$ cat src/rtl/seg_scanner_if.sv
// Bundle of per-digit cathode patterns, enable and scanned display outputs
// shared between the game top level and the seven-segment scanner.
interface seg_scanner_if;
   logic [7:0] seg0;
   logic [7:0] seg1;
   logic [7:0] seg2;
   logic [7:0] seg3;
   logic       dispEn;
   logic [3:0] an;
   logic [7:0] segOut;
   logic       frameTick;

   modport master (
      output seg0, seg1, seg2, seg3, dispEn,
      input  an, segOut, frameTick
   );

   modport slave (
      input  seg0, seg1, seg2, seg3, dispEn,
      output an, segOut, frameTick
   );
endinterface

$ cat src/rtl/seg_scanner.sv
// Time-multiplexed 4-digit common-anode seven-segment scanner with per-slot
// blanking and whole-frame snapshot of the digit patterns.
module seg_scanner #(
   parameter int REFRESH_DIV  = 100000,
   parameter int BLANK_CYCLES = 1000
) (
   input  logic         Clk100M,
   input  logic         reset,
   seg_scanner_if.slave bus
);

   localparam int                CNT_W = $clog2(REFRESH_DIV);
   localparam logic [CNT_W-1:0]  LAST  = CNT_W'(REFRESH_DIV - 1);
   localparam logic [CNT_W-1:0]  BLANK = CNT_W'(BLANK_CYCLES);

   logic [CNT_W-1:0] cnt_q, cnt_d;
   logic [1:0]       dig_q, dig_d;
   logic [3:0][7:0]  snap_q, snap_d;
   logic [3:0]       an_q, an_d;
   logic [7:0]       seg_q, seg_d;
   logic             ft_q, ft_d;
   logic             capture;
   logic             lit;

   always_comb begin
      capture = (cnt_q == '0) && (dig_q == 2'd0);
      lit     = bus.dispEn && (cnt_q >= BLANK);

      cnt_d = cnt_q + CNT_W'(1);
      dig_d = dig_q;
      if (cnt_q == LAST) begin
         cnt_d = '0;
         dig_d = dig_q + 2'd1;
      end

      // All four patterns are latched together so a frame is never mixed.
      snap_d = snap_q;
      if (capture) begin
         snap_d = {bus.seg3, bus.seg2, bus.seg1, bus.seg0};
      end

      an_d  = 4'b1111;
      seg_d = 8'hFF;
      if (lit) begin
         an_d  = ~(4'b0001 << dig_q);
         seg_d = snap_q[dig_q];
      end
      ft_d = capture;
   end

   always_ff @(posedge Clk100M or posedge reset) begin
      if (reset) begin
         cnt_q  <= '0;
         dig_q  <= 2'd0;
         snap_q <= {4{8'hFF}};
         an_q   <= 4'b1111;
         seg_q  <= 8'hFF;
         ft_q   <= 1'b0;
      end else begin
         cnt_q  <= cnt_d;
         dig_q  <= dig_d;
         snap_q <= snap_d;
         an_q   <= an_d;
         seg_q  <= seg_d;
         ft_q   <= ft_d;
      end
   end

   assign bus.an        = an_q;
   assign bus.segOut    = seg_q;
   assign bus.frameTick = ft_q;

endmodule

$ cat src/flat_wrapper.sv
// flat-port wrapper written by rule: the top's interface ports become plain ports
module seg_scanner_flat 
#(
   parameter int REFRESH_DIV  = 100000,
   parameter int BLANK_CYCLES = 1000
)
  (Clk100M, reset, bus_seg0, bus_seg1, bus_seg2, bus_seg3, bus_dispEn, bus_an, bus_segOut, bus_frameTick);
  seg_scanner_if bus_i ();
  input  logic Clk100M;
  input  logic reset;
  input wire logic [$bits(bus_i.seg0)-1:0] bus_seg0;
  input wire logic [$bits(bus_i.seg1)-1:0] bus_seg1;
  input wire logic [$bits(bus_i.seg2)-1:0] bus_seg2;
  input wire logic [$bits(bus_i.seg3)-1:0] bus_seg3;
  input wire logic [$bits(bus_i.dispEn)-1:0] bus_dispEn;
  output wire logic [$bits(bus_i.an)-1:0] bus_an;
  output wire logic [$bits(bus_i.segOut)-1:0] bus_segOut;
  output wire logic [$bits(bus_i.frameTick)-1:0] bus_frameTick;
  assign bus_i.seg0 = bus_seg0;
  assign bus_i.seg1 = bus_seg1;
  assign bus_i.seg2 = bus_seg2;
  assign bus_i.seg3 = bus_seg3;
  assign bus_i.dispEn = bus_dispEn;
  assign bus_an = bus_i.an;
  assign bus_segOut = bus_i.segOut;
  assign bus_frameTick = bus_i.frameTick;
  seg_scanner #(.REFRESH_DIV(REFRESH_DIV), .BLANK_CYCLES(BLANK_CYCLES)) u_core (.Clk100M(Clk100M), .reset(reset), .bus(bus_i));
endmodule
$ cat config.mk
export PLATFORM = asap7
export DESIGN_NAME = seg_scanner_flat
export DESIGN_NICKNAME = d
export VERILOG_FILES = /design/src/rtl/seg_scanner_if.sv /design/src/rtl/seg_scanner.sv /design/src/flat_wrapper.sv
export SDC_FILE = /design/constraint.sdc
export NUM_CORES = 1
export LEC_CHECK = 0
export ABC_AREA = 1
export ABC_CLOCK_PERIOD_IN_PS = 840
export BUFFER_PORTS_ARGS = -buffer_cell BUFx2_ASAP7_75t_R
export CAP_MARGIN = 20
export CORE_MARGIN = 1.5
export CORE_UTILIZATION = 25
export CORNER = WC
export CTS_BUF_LIST = BUFx2_ASAP7_75t_R
export DETAILED_ROUTE_END_ITERATION = 10
export GPL_TIMING_DRIVEN = 0
export SLEW_MARGIN = 20
export SYNTH_ARGS = -nofsm -noshare
export SYNTH_HDL_FRONTEND = slang
export SYNTH_SLANG_ARGS = --single-unit
$ cat constraint.sdc
# times in ps, capacitances in fF
create_clock -name Clk100M -period 840 [get_ports Clk100M]
set_clock_uncertainty 15 [all_clocks]
set_input_delay 84 -clock Clk100M [delete_from_list [all_inputs] [get_ports Clk100M]]
set_output_delay 84 -clock Clk100M [all_outputs]
set_load 0.5 [all_outputs]
== Word-level counts from Yosys, hierarchy flattened ==
Cells that the tools add are included.

* Bits in registers: 64
* Input port bits: 35
* Output and inout port bits: 13
* Logic and storage cells: 25

* Add/sub/neg operators: 2
* Magnitude comparators: 2
* Equality and inequality tests: 1
* Shifts and indexed selects: 1
* Muxes and demuxes: 5
* Bitwise operators: 1
* Reduce and logical (&&, ||, !) cells: 4

{| class="wikitable"
|+ Operators with widths
! cell !! number
|-
| adder 17 x 1 -> 17 bit (second input constant) || 1
|-
| == test 17 bit (second input constant) || 1
|-
| >= comparator 17 x 10 -> 1 bit (second input constant) || 1
|-
| logical NOT 17 bit || 1
|-
| two-way mux 17 bit || 1
|-
| binary-select mux 8 bit (select 2 bit) || 1
|-
| two-way mux 8 bit || 2
|-
| two-way mux 4 bit || 1
|-
| inverter 4 bit || 1
|-
| left shift 1 x 2 -> 4 bit (first input constant) || 1
|-
| less-than comparator 2 x 3 -> 1 bit (second input constant) || 1
|-
| adder 2 x 1 -> 2 bit (second input constant) || 1
|-
| logical AND 1 bit || 2
|-
| logical NOT 2 bit || 1
|}

== Longest topological paths before layout ==
Gate-level depths: netlist of the first run.

* Depth after elaboration: 3
* Mapped depth: 8
* Gate-level depth less buffers: 7

== Worst setup path before layout of the first run ==
OpenSTA, ideal clock, no wires.

* Kind: register -> register
* From: reg u_core.dig_q[0]
* To: reg u_core.snap_q[0] (netlist name)
* Library setup time: 36.2 ps
* Arrival time: 339.8 ps
* Data required time: 788.8 ps
* Setup slack: 449.0 ps
* Cell stages (with the launch flop): 8
* Path buffers: 1
* Period minus slack after synthesis: 391.0 ps
* Cells stage by stage: DFFASRHQNx1 NAND2x1 NOR2x1 AND2x4 INVx4 BUFx2 OAI21x1 OAI21x1

* Cells in the longest elaborated chain, start to end: 2

{| class="wikitable"
|+ RTL lines
! item !! RTL line !! source
|-
| from (decl) || seg_scanner.sv:17 || <nowiki>logic [1:0] dig_q, dig_d;</nowiki>
|-
| from (signal assigned) || seg_scanner.sv:61 || <nowiki>dig_q <= dig_d;</nowiki>
|-
| logical NOT 2 bit || seg_scanner.sv:26 || <nowiki>capture = (cnt_q == '0) && (dig_q == 2'd0);</nowiki>
|-
| logical AND 1 bit || seg_scanner.sv:26 ||
|-
| to (signal assigned) || seg_scanner.sv:55 || <nowiki>snap_q <= {4{8'hFF}};</nowiki>
|-
| to (signal assigned) || seg_scanner.sv:62 || <nowiki>snap_q <= snap_d;</nowiki>
|-
| to (decl) || seg_scanner.sv:18 || <nowiki>logic [3:0][7:0] snap_q, snap_d;</nowiki>
|}

Every way passes these cells.
A chain may end at the register's enable or synchronous reset.

== Worst setup path in the final report of the first run ==
Same ends and word-level chain as after synthesis.

==> results of run 1 <==
==> sequential cells by signal, summed over array words and instances (netlist names) <==
name / cells
u_core.snap_q: 32
u_core.bus.frameTick: 1
u_core.bus.an: 4
u_core.bus.segOut: 8
u_core.dig_q: 2
u_core.cnt_q: 17
==> worst reg2reg max path, stage by stage, from the launching register on <==
cell and delay, ps:
DFFASRHQNx1 136, NAND2x1 50, NOR2x1 34, AND2x4 41, INVx4 17, BUFx2 64
OAI21x1 30, OAI21x1 15
==> per-layer routing <==
layer	GRT usage [%]	up-vias	wire length, um	part of all wire (%)
M5	1.95	0	47	4.5
M6	0	0	0	0
M7	0	-	0	0
M3	8.25	113	510	48
M2	9.28	1934	446	42
M4	0.711	41	49	4.6
M1	-	1487	-	-
==> layout by cell type (no fill, tap or decap), types with 4 or more instances in the layout <==
cell	netlist	layout
INVx1	101	100
DFFASRHQNx1	64	64
AND3x1	5	5
AO22x1	16	16
NOR2x1	44	44
TIEHIx1	1	64
XOR2x2	8	8
AOI21x1	5	5
OAI21x1	70	70
NAND2x2	16	16
NOR2x2	4	4
NAND3x1	6	6
BUFx6f	5	5
NAND2x1	30	30
BUFx2	6	96
AND2x2	7	7
INVx4	1	5
AND4x1	4	4
==> cells by family (layout without fill, tap and decap cells) <==
kind of cell           count (synthesis)  in the layout
AO/OA/AOI/OAI                         92             92
XOR/XNOR                               8              8
buffers and inverters                120            218
flip-flops                            64             64
other                                  1             64
AND/OR/NAND/NOR                      123            123
==> per-stage QoR <==
step | total power, mW | instances | worst slack, ps
2_1_floorplan | 0.0653 | 471 | 230
3_3_place_gp | 0.0685 | 628 | 74.6
3_5_place_dp | 0.0692 | 630 | 417
4_1_cts | 0.111 | 678 | 404
5_1_grt | 0.114 | 679 | 385
6_report | 0.109 | 679 | 407
==> final timing paths <==
path / endpoint / cells after the start
worst max-delay path: u_core.snap_q[0] / 7
worst min-delay path: u_core.snap_q[17] / 4
worst max register to register: u_core.snap_q[0] / 7
worst min register to register: u_core.cnt_q[0] / 0
max in group asynchronous: u_core.snap_q[11] / 5
min in group asynchronous: u_core.cnt_q[7] / 4
==> what timing repair did <==
item | in CTS | in global routing
endpoints found under the setup margin | 0 | 0
hold endpoints to repair | 52 | 2
hold buffers | 33 | 1
==> final cells by class <==
type / instances / area, um^2
Clock buffer: 9 / 0.656
Timing Repair Buffer: 83 / 6.55
Multi-Input combinational cell: 223 / 25.2
Clock inverter: 6 / 0.554
Fill cell: 1083 / 152
Tie cell: 64 / 2.80
Buffer: 17 / 2.22
Sequential cell: 64 / 24.3
Inverter: 103 / 4.61
Tap cell: 110 / 3.21
==> power by group <==
part | switching (mW) | total, mW | leakage [nW] | internal (mW)
Combinational | 0.00845 | 0.0152 | 521 | 0.00622
Clock | 0.0279 | 0.0396 | 17.7 | 0.0117
Sequential | 0.000485 | 0.0543 | 157 | 0.0537
==> results.sh, run 1 <==
export IMPL_status="completed"
export IMPL_drt_initial_drc_count=54
export IMPL_cts_resized=0
export IMPL_synth_comb_area_leader="simple AND/OR/NAND/NOR gates"
export IMPL_via_per_inst=5.27
export IMPL_critPathCaptureType="register"
export IMPL_crit_path_top_delay_cell="DFFASRHQNx1"
export IMPL_synth_xor_area_share_pct=2.28
export IMPL_grt_usage_pct=4.14
export IMPL_grt_max_degree=25
export IMPL_grt_overflow_total=0
export IMPL_wl_per_cell_um=1.55
export IMPL_synth_ff_type="DFFASRHQNx1"
export IMPL_crit_family="flip-flops"
export IMPL_hpwl_um=836
export IMPL_power_density_mw_per_mm2=1560
export IMPL_synth_cell_types=27
export IMPL_cts_sinks=64
export IMPL_timing_rr_start="u_core.dig_q[0]"
export IMPL_min_from="bus_seg2[1]"
export IMPL_antenna_left=0
export IMPL_synth_top_area_cell="DFFASRHQNx1"
export IMPL_routed_wl_mm=1.05
export IMPL_synth_compound_area_share_pct=19.6
export IMPL_htreeDepth=3
export IMPL_fin_area_um2=70.1
export IMPL_synth_area_um2=56.3
export IMPL_worst_hold_path_type="in2reg"
export IMPL_p_leak_nw=696
export IMPL_cts_tree="built"
export IMPL_clkSlewWorstSetupHoldPaths_ps=60
export IMPL_crit_chain="NAND2x1 > NOR2x1 > AND2x4 > INVx4 > BUFx2 > OAI21x1 > OAI21x1"
export IMPL_hold_viol=0
export IMPL_synth_simple_area_share_pct=22.9
export IMPL_critPathLaunchType="register"
export IMPL_cp_max_fo=10
export IMPL_critPathMaxStageDelay_ps=136
export IMPL_root_buffer="BUFx2"
export IMPL_tns_ps=0
export IMPL_drive_above_1_share_pct=27.4
export IMPL_die_h_um=18.0
export IMPL_fin_crit_sh_pct=51.6
export IMPL_synth_most_common_cell="INVx1"
export IMPL_clock_latency_ps=97
export IMPL_rows=55
export IMPL_synth_top_cell_area_share_pct=43.1
export IMPL_vdd_drop_max_uv=528
export IMPL_portBuffers=47
export IMPL_reg2reg_setup_slack_ps=407
export IMPL_drc=0
export IMPL_die_area_um2=324
export IMPL_initial_core_util_pct=25.3
export IMPL_critPathRequiredTime_ps=892
export IMPL_die_x_um=18.0
export IMPL_synth_area_per_cell_um2=0.138
export IMPL_relSlewSlack_pct=59.8
export IMPL_grt_pass1_wl_mm=1.70
export IMPL_synth_cells=408
export IMPL_synth_area_leaders="DFFASRHQNx1, OAI21x1, INVx1"
export IMPL_num_io_pins=48
export IMPL_rsz0062_at_grt="false"
export IMPL_drt_pre_antenna_iters=2
export IMPL_finalNetCount=600
export IMPL_synthArstFlopShare_pct=100
export IMPL_yosys_top_cells_count="INVx1, OAI21x1, DFFASRHQNx1, NOR2x1, NAND2x1"
export IMPL_worstMarginPinSlew_ps=129
export IMPL_setup_viol=0
export IMPL_cpMostUsedCell="OAI21x1"
export IMPL_yosys_warnings=1
export IMPL_startpoint="u_core.dig_q[0]"
export IMPL_worstPathArrival_ps=485
export IMPL_synth_seq_area_share_pct=43.1
export IMPL_vias=3575
export IMPL_drv_slew=0
export IMPL_syn_to_final_growth_pct=24.5
export IMPL_post_route_util_pct=31.5
export IMPL_cts_setup_buffers=0
export IMPL_hold_slack_ps=9.96
export IMPL_fmaxAchievable_mhz=2310
export IMPL_synth_fa_ha_area_share_pct=0
export IMPL_cts_made_buffers=9
export IMPL_place_gp_congestion=0.508
export IMPL_fp_coreArea_um2=222
export IMPL_path_class="reg2reg"
export IMPL_clock_path_buffers=2
export IMPL_critPathBufInv=2
export IMPL_ys_ff_latch=64
export IMPL_place_area_um2=66.4
export IMPL_fin_crit_ps=433
export IMPL_antenna_cells=0
export IMPL_maxCapViolCount=0
export IMPL_grt_pass1_vias=3539
No activity file was read; power rests on OpenSTA's default activity.
==> inputs of run 2 (changes only) <==
--- a/config.mk
+++ b/config.mk
@@ -6,7 +6,7 @@
 export NUM_CORES = 1
 export LEC_CHECK = 0
 export ABC_AREA = 1
-export ABC_CLOCK_PERIOD_IN_PS = 840
+export ABC_CLOCK_PERIOD_IN_PS = 420
 export BUFFER_PORTS_ARGS = -buffer_cell BUFx2_ASAP7_75t_R
 export CAP_MARGIN = 20
 export CORE_MARGIN = 1.5
==> constraint.sdc (replaced) <==
# times in ps, capacitances in fF
create_clock -name Clk100M -period 420 [get_ports Clk100M]
set_clock_uncertainty 15 [all_clocks]
set_input_delay 42 -clock Clk100M [delete_from_list [all_inputs] [get_ports Clk100M]]
set_output_delay 42 -clock Clk100M [all_outputs]
set_load 0.5 [all_outputs]
==> run 2 against run 1 <==
Worst setup slack worse by 390 ps. Final area rose by 8.6%. Clock-buffer cell count did not move. Global-route usage is 0.31 points higher. Hold slack lost 5.7 ps. Largest cell class unchanged.
==> results.sh, run 2 (synthesis results as in run 1) <==
export IMPL_rows=55
export IMPL_p_leak_nw=790
export IMPL_grt_usage_pct=4.45
export IMPL_reg2reg_setup_slack_ps=13
export IMPL_worstMarginPinSlew_ps=137
export IMPL_max_flop_register="u_core.snap_q"
export IMPL_drv_slew=0
export IMPL_grt_pass1_vias=3896
export IMPL_drt_pre_antenna_iters=2
export IMPL_fin_crit_ps=407
export IMPL_crit_chain="INVx1 > AND2x2 > INVx1 > OR2x2 > AOI21x1 > BUFx6f > NAND2x2"
export IMPL_fp_coreArea_um2=222
export IMPL_drc=0
export IMPL_relSlewSlack_pct=57.2
export IMPL_antenna_cells=0
export IMPL_place_ws_ps=-1.50
export IMPL_die_x_um=18.0
export IMPL_critical_path_endpoint="u_core.bus.an[0]"
export IMPL_place_area_um2=66.4
export IMPL_path_class="reg2reg"
export IMPL_grt_max_degree=27
export IMPL_reg2regPathDepth=7
export IMPL_htreeDepth=3
export IMPL_cp_max_fo=10
export IMPL_worst_hold_path_type="in2reg"
export IMPL_drt_initial_drc_count=71
export IMPL_portBuffers=47
export IMPL_clock_path_buffers=2
export IMPL_fmaxAchievable_mhz=2460
export IMPL_setup_viol=0
export IMPL_drive_above_1_share_pct=36.6
export IMPL_rsz0062_at_grt="false"
export IMPL_status="completed"
export IMPL_clkSlewWorstSetupHoldPaths_ps=54
export IMPL_largest_register_ff_count=32
export IMPL_final_cell_mix="BUFx2, INVx1, OAI21x1, DFFASRHQNx1, TIEHIx1"
export IMPL_place_gp_congestion=0.511
export IMPL_vias=4023
export IMPL_via_per_inst=5.29
export IMPL_crit_path_top_delay_cell="DFFASRHQNx1"
export IMPL_critPathCaptureType="register"
export IMPL_routed_wl_mm=1.12
export IMPL_tns_ps=0
export IMPL_critPathMaxStageDelay_ps=129
export IMPL_cts_tree="built"
export IMPL_grt_pass1_wl_mm=1.86
export IMPL_timing_rr_start="u_core.cnt_q[9]"
export IMPL_root_buffer="BUFx2"
export IMPL_cpMostUsedCell="INVx1"
export IMPL_num_io_pins=48
export IMPL_vdd_drop_max_uv=1120
export IMPL_power_density_mw_per_mm2=2980
export IMPL_timing_rr_end="u_core.bus.an[0]"
export IMPL_crit_cells=7
export IMPL_startpoint="u_core.cnt_q[9]"
export IMPL_fin_area_um2=76.1
export IMPL_cts_made_buffers=9
export IMPL_wl_per_cell_um=1.48
export IMPL_hold_viol=0
export IMPL_cts_sinks=64
export IMPL_clock_latency_ps=100
export IMPL_hpwl_um=837
export IMPL_critPathBufInv=3
export IMPL_finalWorstSetupSlack_ps=13.2
export IMPL_maxCapViolCount=0
export IMPL_worstPathArrival_ps=457
export IMPL_die_h_um=18.0
export IMPL_die_area_um2=324
export IMPL_crit_family="flip-flops"
export IMPL_fin_crit_sh_pct=96.9
export IMPL_initial_core_util_pct=25.3
export IMPL_finalNetCount=680
export IMPL_grt_overflow_total=0
export IMPL_antenna_left=0
export IMPL_critPathRequiredTime_ps=470
export IMPL_layout_commonest_cell="BUFx2"
export IMPL_syn_to_final_growth_pct=35.1
export IMPL_critPathLaunchType="register"
[run 2: cell count changes in the layout (fill, tap and decap cells not counted), sizes merged]
cell and change:
BUF +80, INV +1
[run 2: worst min path at each step]
stage / startpoint / to / slack, ps / cells after the start
floorplan: bus_seg2[0] / u_core.snap_q[16] / 31 / 2
global placement: bus_seg2[7] / u_core.snap_q[23] / 59 / 3
detailed placement: reset / u_core.cnt_q[15] / 50 / 2
CTS: bus_seg0[4] / u_core.snap_q[4] / 0.3 / 5
global route: bus_seg1[1] / u_core.snap_q[9] / 1 / 5
finish: bus_seg1[1] / u_core.snap_q[9] / 4 / 5
[run 2: metrics by stage]
stage          power [mW]  utilization, %  hold WS, ps  cells
3_5_place_dp        0.138            29.9         50.4    630
4_1_cts             0.229            33.8        0.321    748
6_report            0.227            34.3         4.22    760
5_1_grt             0.236            34.3        0.965    760
2_1_floorplan       0.130               -         31.1    471
3_3_place_gp        0.136            29.6         58.9    628
[run 2: worst min-delay path: cells and delay by family]
family	cells	cell delay (ps)
AO/OA/AOI/OAI	1	14
buffers and inverters	4	93
[run 2: power breakdown]
group	internal (mW)	switching [mW]
Combinational	0.0185	0.0190
Sequential	0.107	0.000982
Clock	0.0237	0.0563
[run 2: routing by layer]
layer / wire (um) / GRT usage, % / up-vias
M1: - / - / 1648
M2: 428 / 9.84 / 2195
M3: 576 / 9.11 / 135
M4: 68 / 0.964 / 45
M5: 48 / 1.75 / 0
M6: 0 / 0 / 0
M7: 0 / 0 / -
[run 2: cell type report]
type                            count  area (um^2)
Buffer                             17         2.27
Clock buffer                        9        0.656
Clock inverter                      7        0.583
Fill cell                        1103          146
Inverter                          103         4.62
Multi-Input combinational cell    223         25.3
Sequential cell                    64         24.3
Tap cell                          110         3.21
Tie cell                           64         2.80
Timing Repair Buffer              163         12.4
[run 2: what timing repair did]
action                                  4_1_cts  5_1_grt
endpoints found under the hold margin        98        2
resized for setup                             0        5
setup buffers                                 4       10
hold buffers                                 98        2
endpoints found under the setup margin       30       39
==> inputs of run 3 (changes only) <==
--- a/config.mk
+++ b/config.mk
@@ -5,8 +5,7 @@
 export SDC_FILE = /design/constraint.sdc
 export NUM_CORES = 1
 export LEC_CHECK = 0
-export ABC_AREA = 1
-export ABC_CLOCK_PERIOD_IN_PS = 420
+export ABC_CLOCK_PERIOD_IN_PS = 360
 export BUFFER_PORTS_ARGS = -buffer_cell BUFx2_ASAP7_75t_R
 export CAP_MARGIN = 20
 export CORE_MARGIN = 1.5
==> constraint.sdc (replaced) <==
# times in ps, capacitances in fF
create_clock -name Clk100M -period 360 [get_ports Clk100M]
set_clock_uncertainty 15 [all_clocks]
set_input_delay 36 -clock Clk100M [delete_from_list [all_inputs] [get_ports Clk100M]]
set_output_delay 36 -clock Clk100M [all_outputs]
set_load 0.5 [all_outputs]
==> run 3 against run 2 <==
The flow now finishes with violations (negative setup slack). Via count fell by 10%. Worst setup slack lost 66 ps. Final cell count shrank 18%. Synthesized cell count shrank 21%. Core utilization increased by 1.0 points. Critical path type unchanged. Highest routed layer unchanged.
==> results.sh, run 3 <==
export IMPL_synth_top_cell_area_share_pct=52.0
export IMPL_grt_pass1_vias=3382
export IMPL_layout_cells_non_filler=625
export IMPL_grt_usage_pct=4.58
export IMPL_clkSlewWorstSetupHoldPaths_ps=48
export IMPL_synth_most_common_cell="INVx1"
export IMPL_drt_pre_antenna_iters=4
export IMPL_cp_max_fo=4
export IMPL_grt_pass1_wl_mm=1.65
export IMPL_synthArstFlopShare_pct=100
export IMPL_die_area_um2=278
export IMPL_critPathLaunchType="register"
export IMPL_finalWorstSetupSlack_ps=-53.1
export IMPL_clock_latency_ps=97
export IMPL_crit_path_top_delay_cell="DFFASRHQNx1"
export IMPL_failed_checks="negative setup slack"
export IMPL_fmaxAchievable_mhz=2420
export IMPL_htreeDepth=3
export IMPL_layout_commonest_cell="BUFx2"
export IMPL_p_leak_nw=710
export IMPL_maxCapViolCount=0
export IMPL_crit_chain="OR5x1 > OR3x2 > OR4x1 > XOR2x2"
export IMPL_vias=3610
export IMPL_critPathBufInv=0
export IMPL_drc=0
export IMPL_cts_sinks=64
export IMPL_root_buffer="BUFx2"
export IMPL_seq_area_um2=24.3
export IMPL_synth_area_um2=46.7
export IMPL_multi_input_area_um2=18.2
export IMPL_synth_area_leaders="DFFASRHQNx1, AOI21x1, AND4x1"
export IMPL_setup_viol=58
export IMPL_place_gp_congestion=0.529
export IMPL_critPathRequiredTime_ps=416
export IMPL_p_total_mw=0.239
export IMPL_hold_viol=0
export IMPL_synth_top_area_cell="DFFASRHQNx1"
export IMPL_synth_seq_area_share_pct=52.0
export IMPL_via_per_inst=5.78
export IMPL_grt_overflow_total=0
export IMPL_cts_made_buffers=9
export IMPL_relSlewSlack_pct=44.3
export IMPL_antenna_left=0
export IMPL_final_cell_mix="BUFx2, INVx1, DFFASRHQNx1, TIEHIx1, AND4x1"
export IMPL_wl_per_cell_um=1.67
export IMPL_path_class="reg2reg"
export IMPL_m2Wirelength_um=417
export IMPL_synth_cell_types=23
export IMPL_fin_crit_ps=413
export IMPL_num_io_pins=48
export IMPL_cts_tree="built"
export IMPL_nFillCells=885
export IMPL_hpwl_um=739
export IMPL_wl_m3_um=502
export IMPL_critPathMaxStageDelay_ps=105
export IMPL_max_flop_register="u_core.snap_q"
export IMPL_power_density_mw_per_mm2=3700
export IMPL_synth_area_per_cell_um2=0.145
export IMPL_die_x_um=16.7
export IMPL_place_ws_ps=-126
export IMPL_finalNetCount=555
export IMPL_fp_coreArea_um2=184
export IMPL_portBuffers=47
export IMPL_critPathCaptureType="register"
export IMPL_worst_hold_path_type="in2reg"
export IMPL_die_h_um=16.7
export IMPL_largest_register_ff_count=32
export IMPL_vdd_drop_max_uv=1080
export IMPL_initial_core_util_pct=25.4
export IMPL_yosys_top_cells_count="INVx1, DFFASRHQNx1, AND4x1, AOI21x1, BUFx2"
export IMPL_syn_to_final_growth_pct=38.7
export IMPL_synth_cells=321
export IMPL_fin_crit_sh_pct=115
export IMPL_ys_ff_latch=64
export IMPL_rsz0062_at_grt="true"
export IMPL_antenna_cells=0
export IMPL_drv_slew=0
export IMPL_crit_family="simple AND/OR/NAND/NOR gates"
export IMPL_worstPathArrival_ps=469
export IMPL_routed_wl_mm=1.04
export IMPL_rows=50
export IMPL_m4_length_um=79
export IMPL_clock_path_buffers=2
export IMPL_grt_max_degree=25
export IMPL_synth_ff_type="DFFASRHQNx1"
export IMPL_drt_initial_drc_count=75
export IMPL_drive_above_1_share_pct=38.9
export IMPL_status="finished, violations left"
export IMPL_yosys_warnings=1
export IMPL_worstMarginPinSlew_ps=178
export IMPL_place_inst=533
run 3: cell count changes in the layout (fill, tap and decap cells not counted), moves of 7 or more:
cell     previous run  this run
AND4x1              4        34
BUFx2             170       127
BUFx6f              5        14
OA211x2             0        17
NAND2x1            30        19
NOR2x1             43         2
INVx1             100        66
OR3x1               1        18
OAI21x1            70         5
AO22x1             16         0
NAND2x2            16         0
OR4x1               0         7
AOI21x1             5        32
run 3: per-layer routing:
layer | share of wire, % | GRT usage (%) | vias to the layer above
M1 | - | - | 1408
M5 | 4.1 | 2.03 | 0
M4 | 7.6 | 1.34 | 40
M3 | 48 | 8.66 | 195
M2 | 40 | 10.4 | 1967
M6 | 0 | 0 | 0
M7 | 0 | 0 | -
run 3: worst paths after layout:
check	startpoint	end	slack, ps	cells past startpoint
max	u_core.cnt_q[2]	u_core.cnt_q[14]	-53	4
min	bus_seg1[1]	u_core.snap_q[9]	8	5
max reg2reg	u_core.cnt_q[2]	u_core.cnt_q[14]	-53	4
min reg2reg	u_core.snap_q[25]	u_core.snap_q[25]	69	1
max in group asynchronous	reset	u_core.snap_q[23]	166	6
min in group asynchronous	reset	u_core.bus.an[2]	25	6
run 3: report_power, final:
part	switching, mW	internal, mW	total [mW]
clock	0.0581	0.0236	0.0817
sequential	0.00376	0.125	0.129
combinational	0.0137	0.0142	0.0285
run 3: cell families after synthesis:
kind of cell	Yosys count	share of synthesized area, %
buffers and inverters	90	9.90
XOR/XNOR	9	3.09
flip-flops	64	52.0
AND/OR/NAND/NOR	100	20.5
AO/OA/AOI/OAI	57	14.4
other	1	0.0937
run 3: metrics by stage:
step	hold WS (ps)	area (um^2)	utilization [%]	TNS (ps)
after floorplan	62.7	50.2	-	-1859
after global placement	68.9	56.6	30.8	-4643
after detailed placement	50.9	57.3	31.2	-3046
after CTS	2.52	63.9	34.8	-2587
after global routing	0.681	64.7	35.2	-2693
final	7.78	64.7	35.2	-2305
run 3: what timing repair did:
item	in CTS	in global routing
hold buffers	37	1
pin swaps	14	13
setup buffers	25	14
setup endpoints to repair	57	58
cloned	4	0
endpoints found under the hold margin	78	1
gates resized for setup	26	6
run 3: final cells by class:
cell class                 count  area share [%]
buffer                        19            3.06
clock buffer                   9            1.01
clock inverter                 7           0.630
inverter                      67            4.62
multi-input combinational    166            28.0
sequential                    64            37.5
tap                          100            4.50
tie                           64            4.32
timing repair buffer         129            16.3
run 3: worst min-delay path, stage by stage:
cell and delay [ps]:
BUFx2 23, BUFx2 26, INVx1 9, AND4x1 40, AOI21x1 14
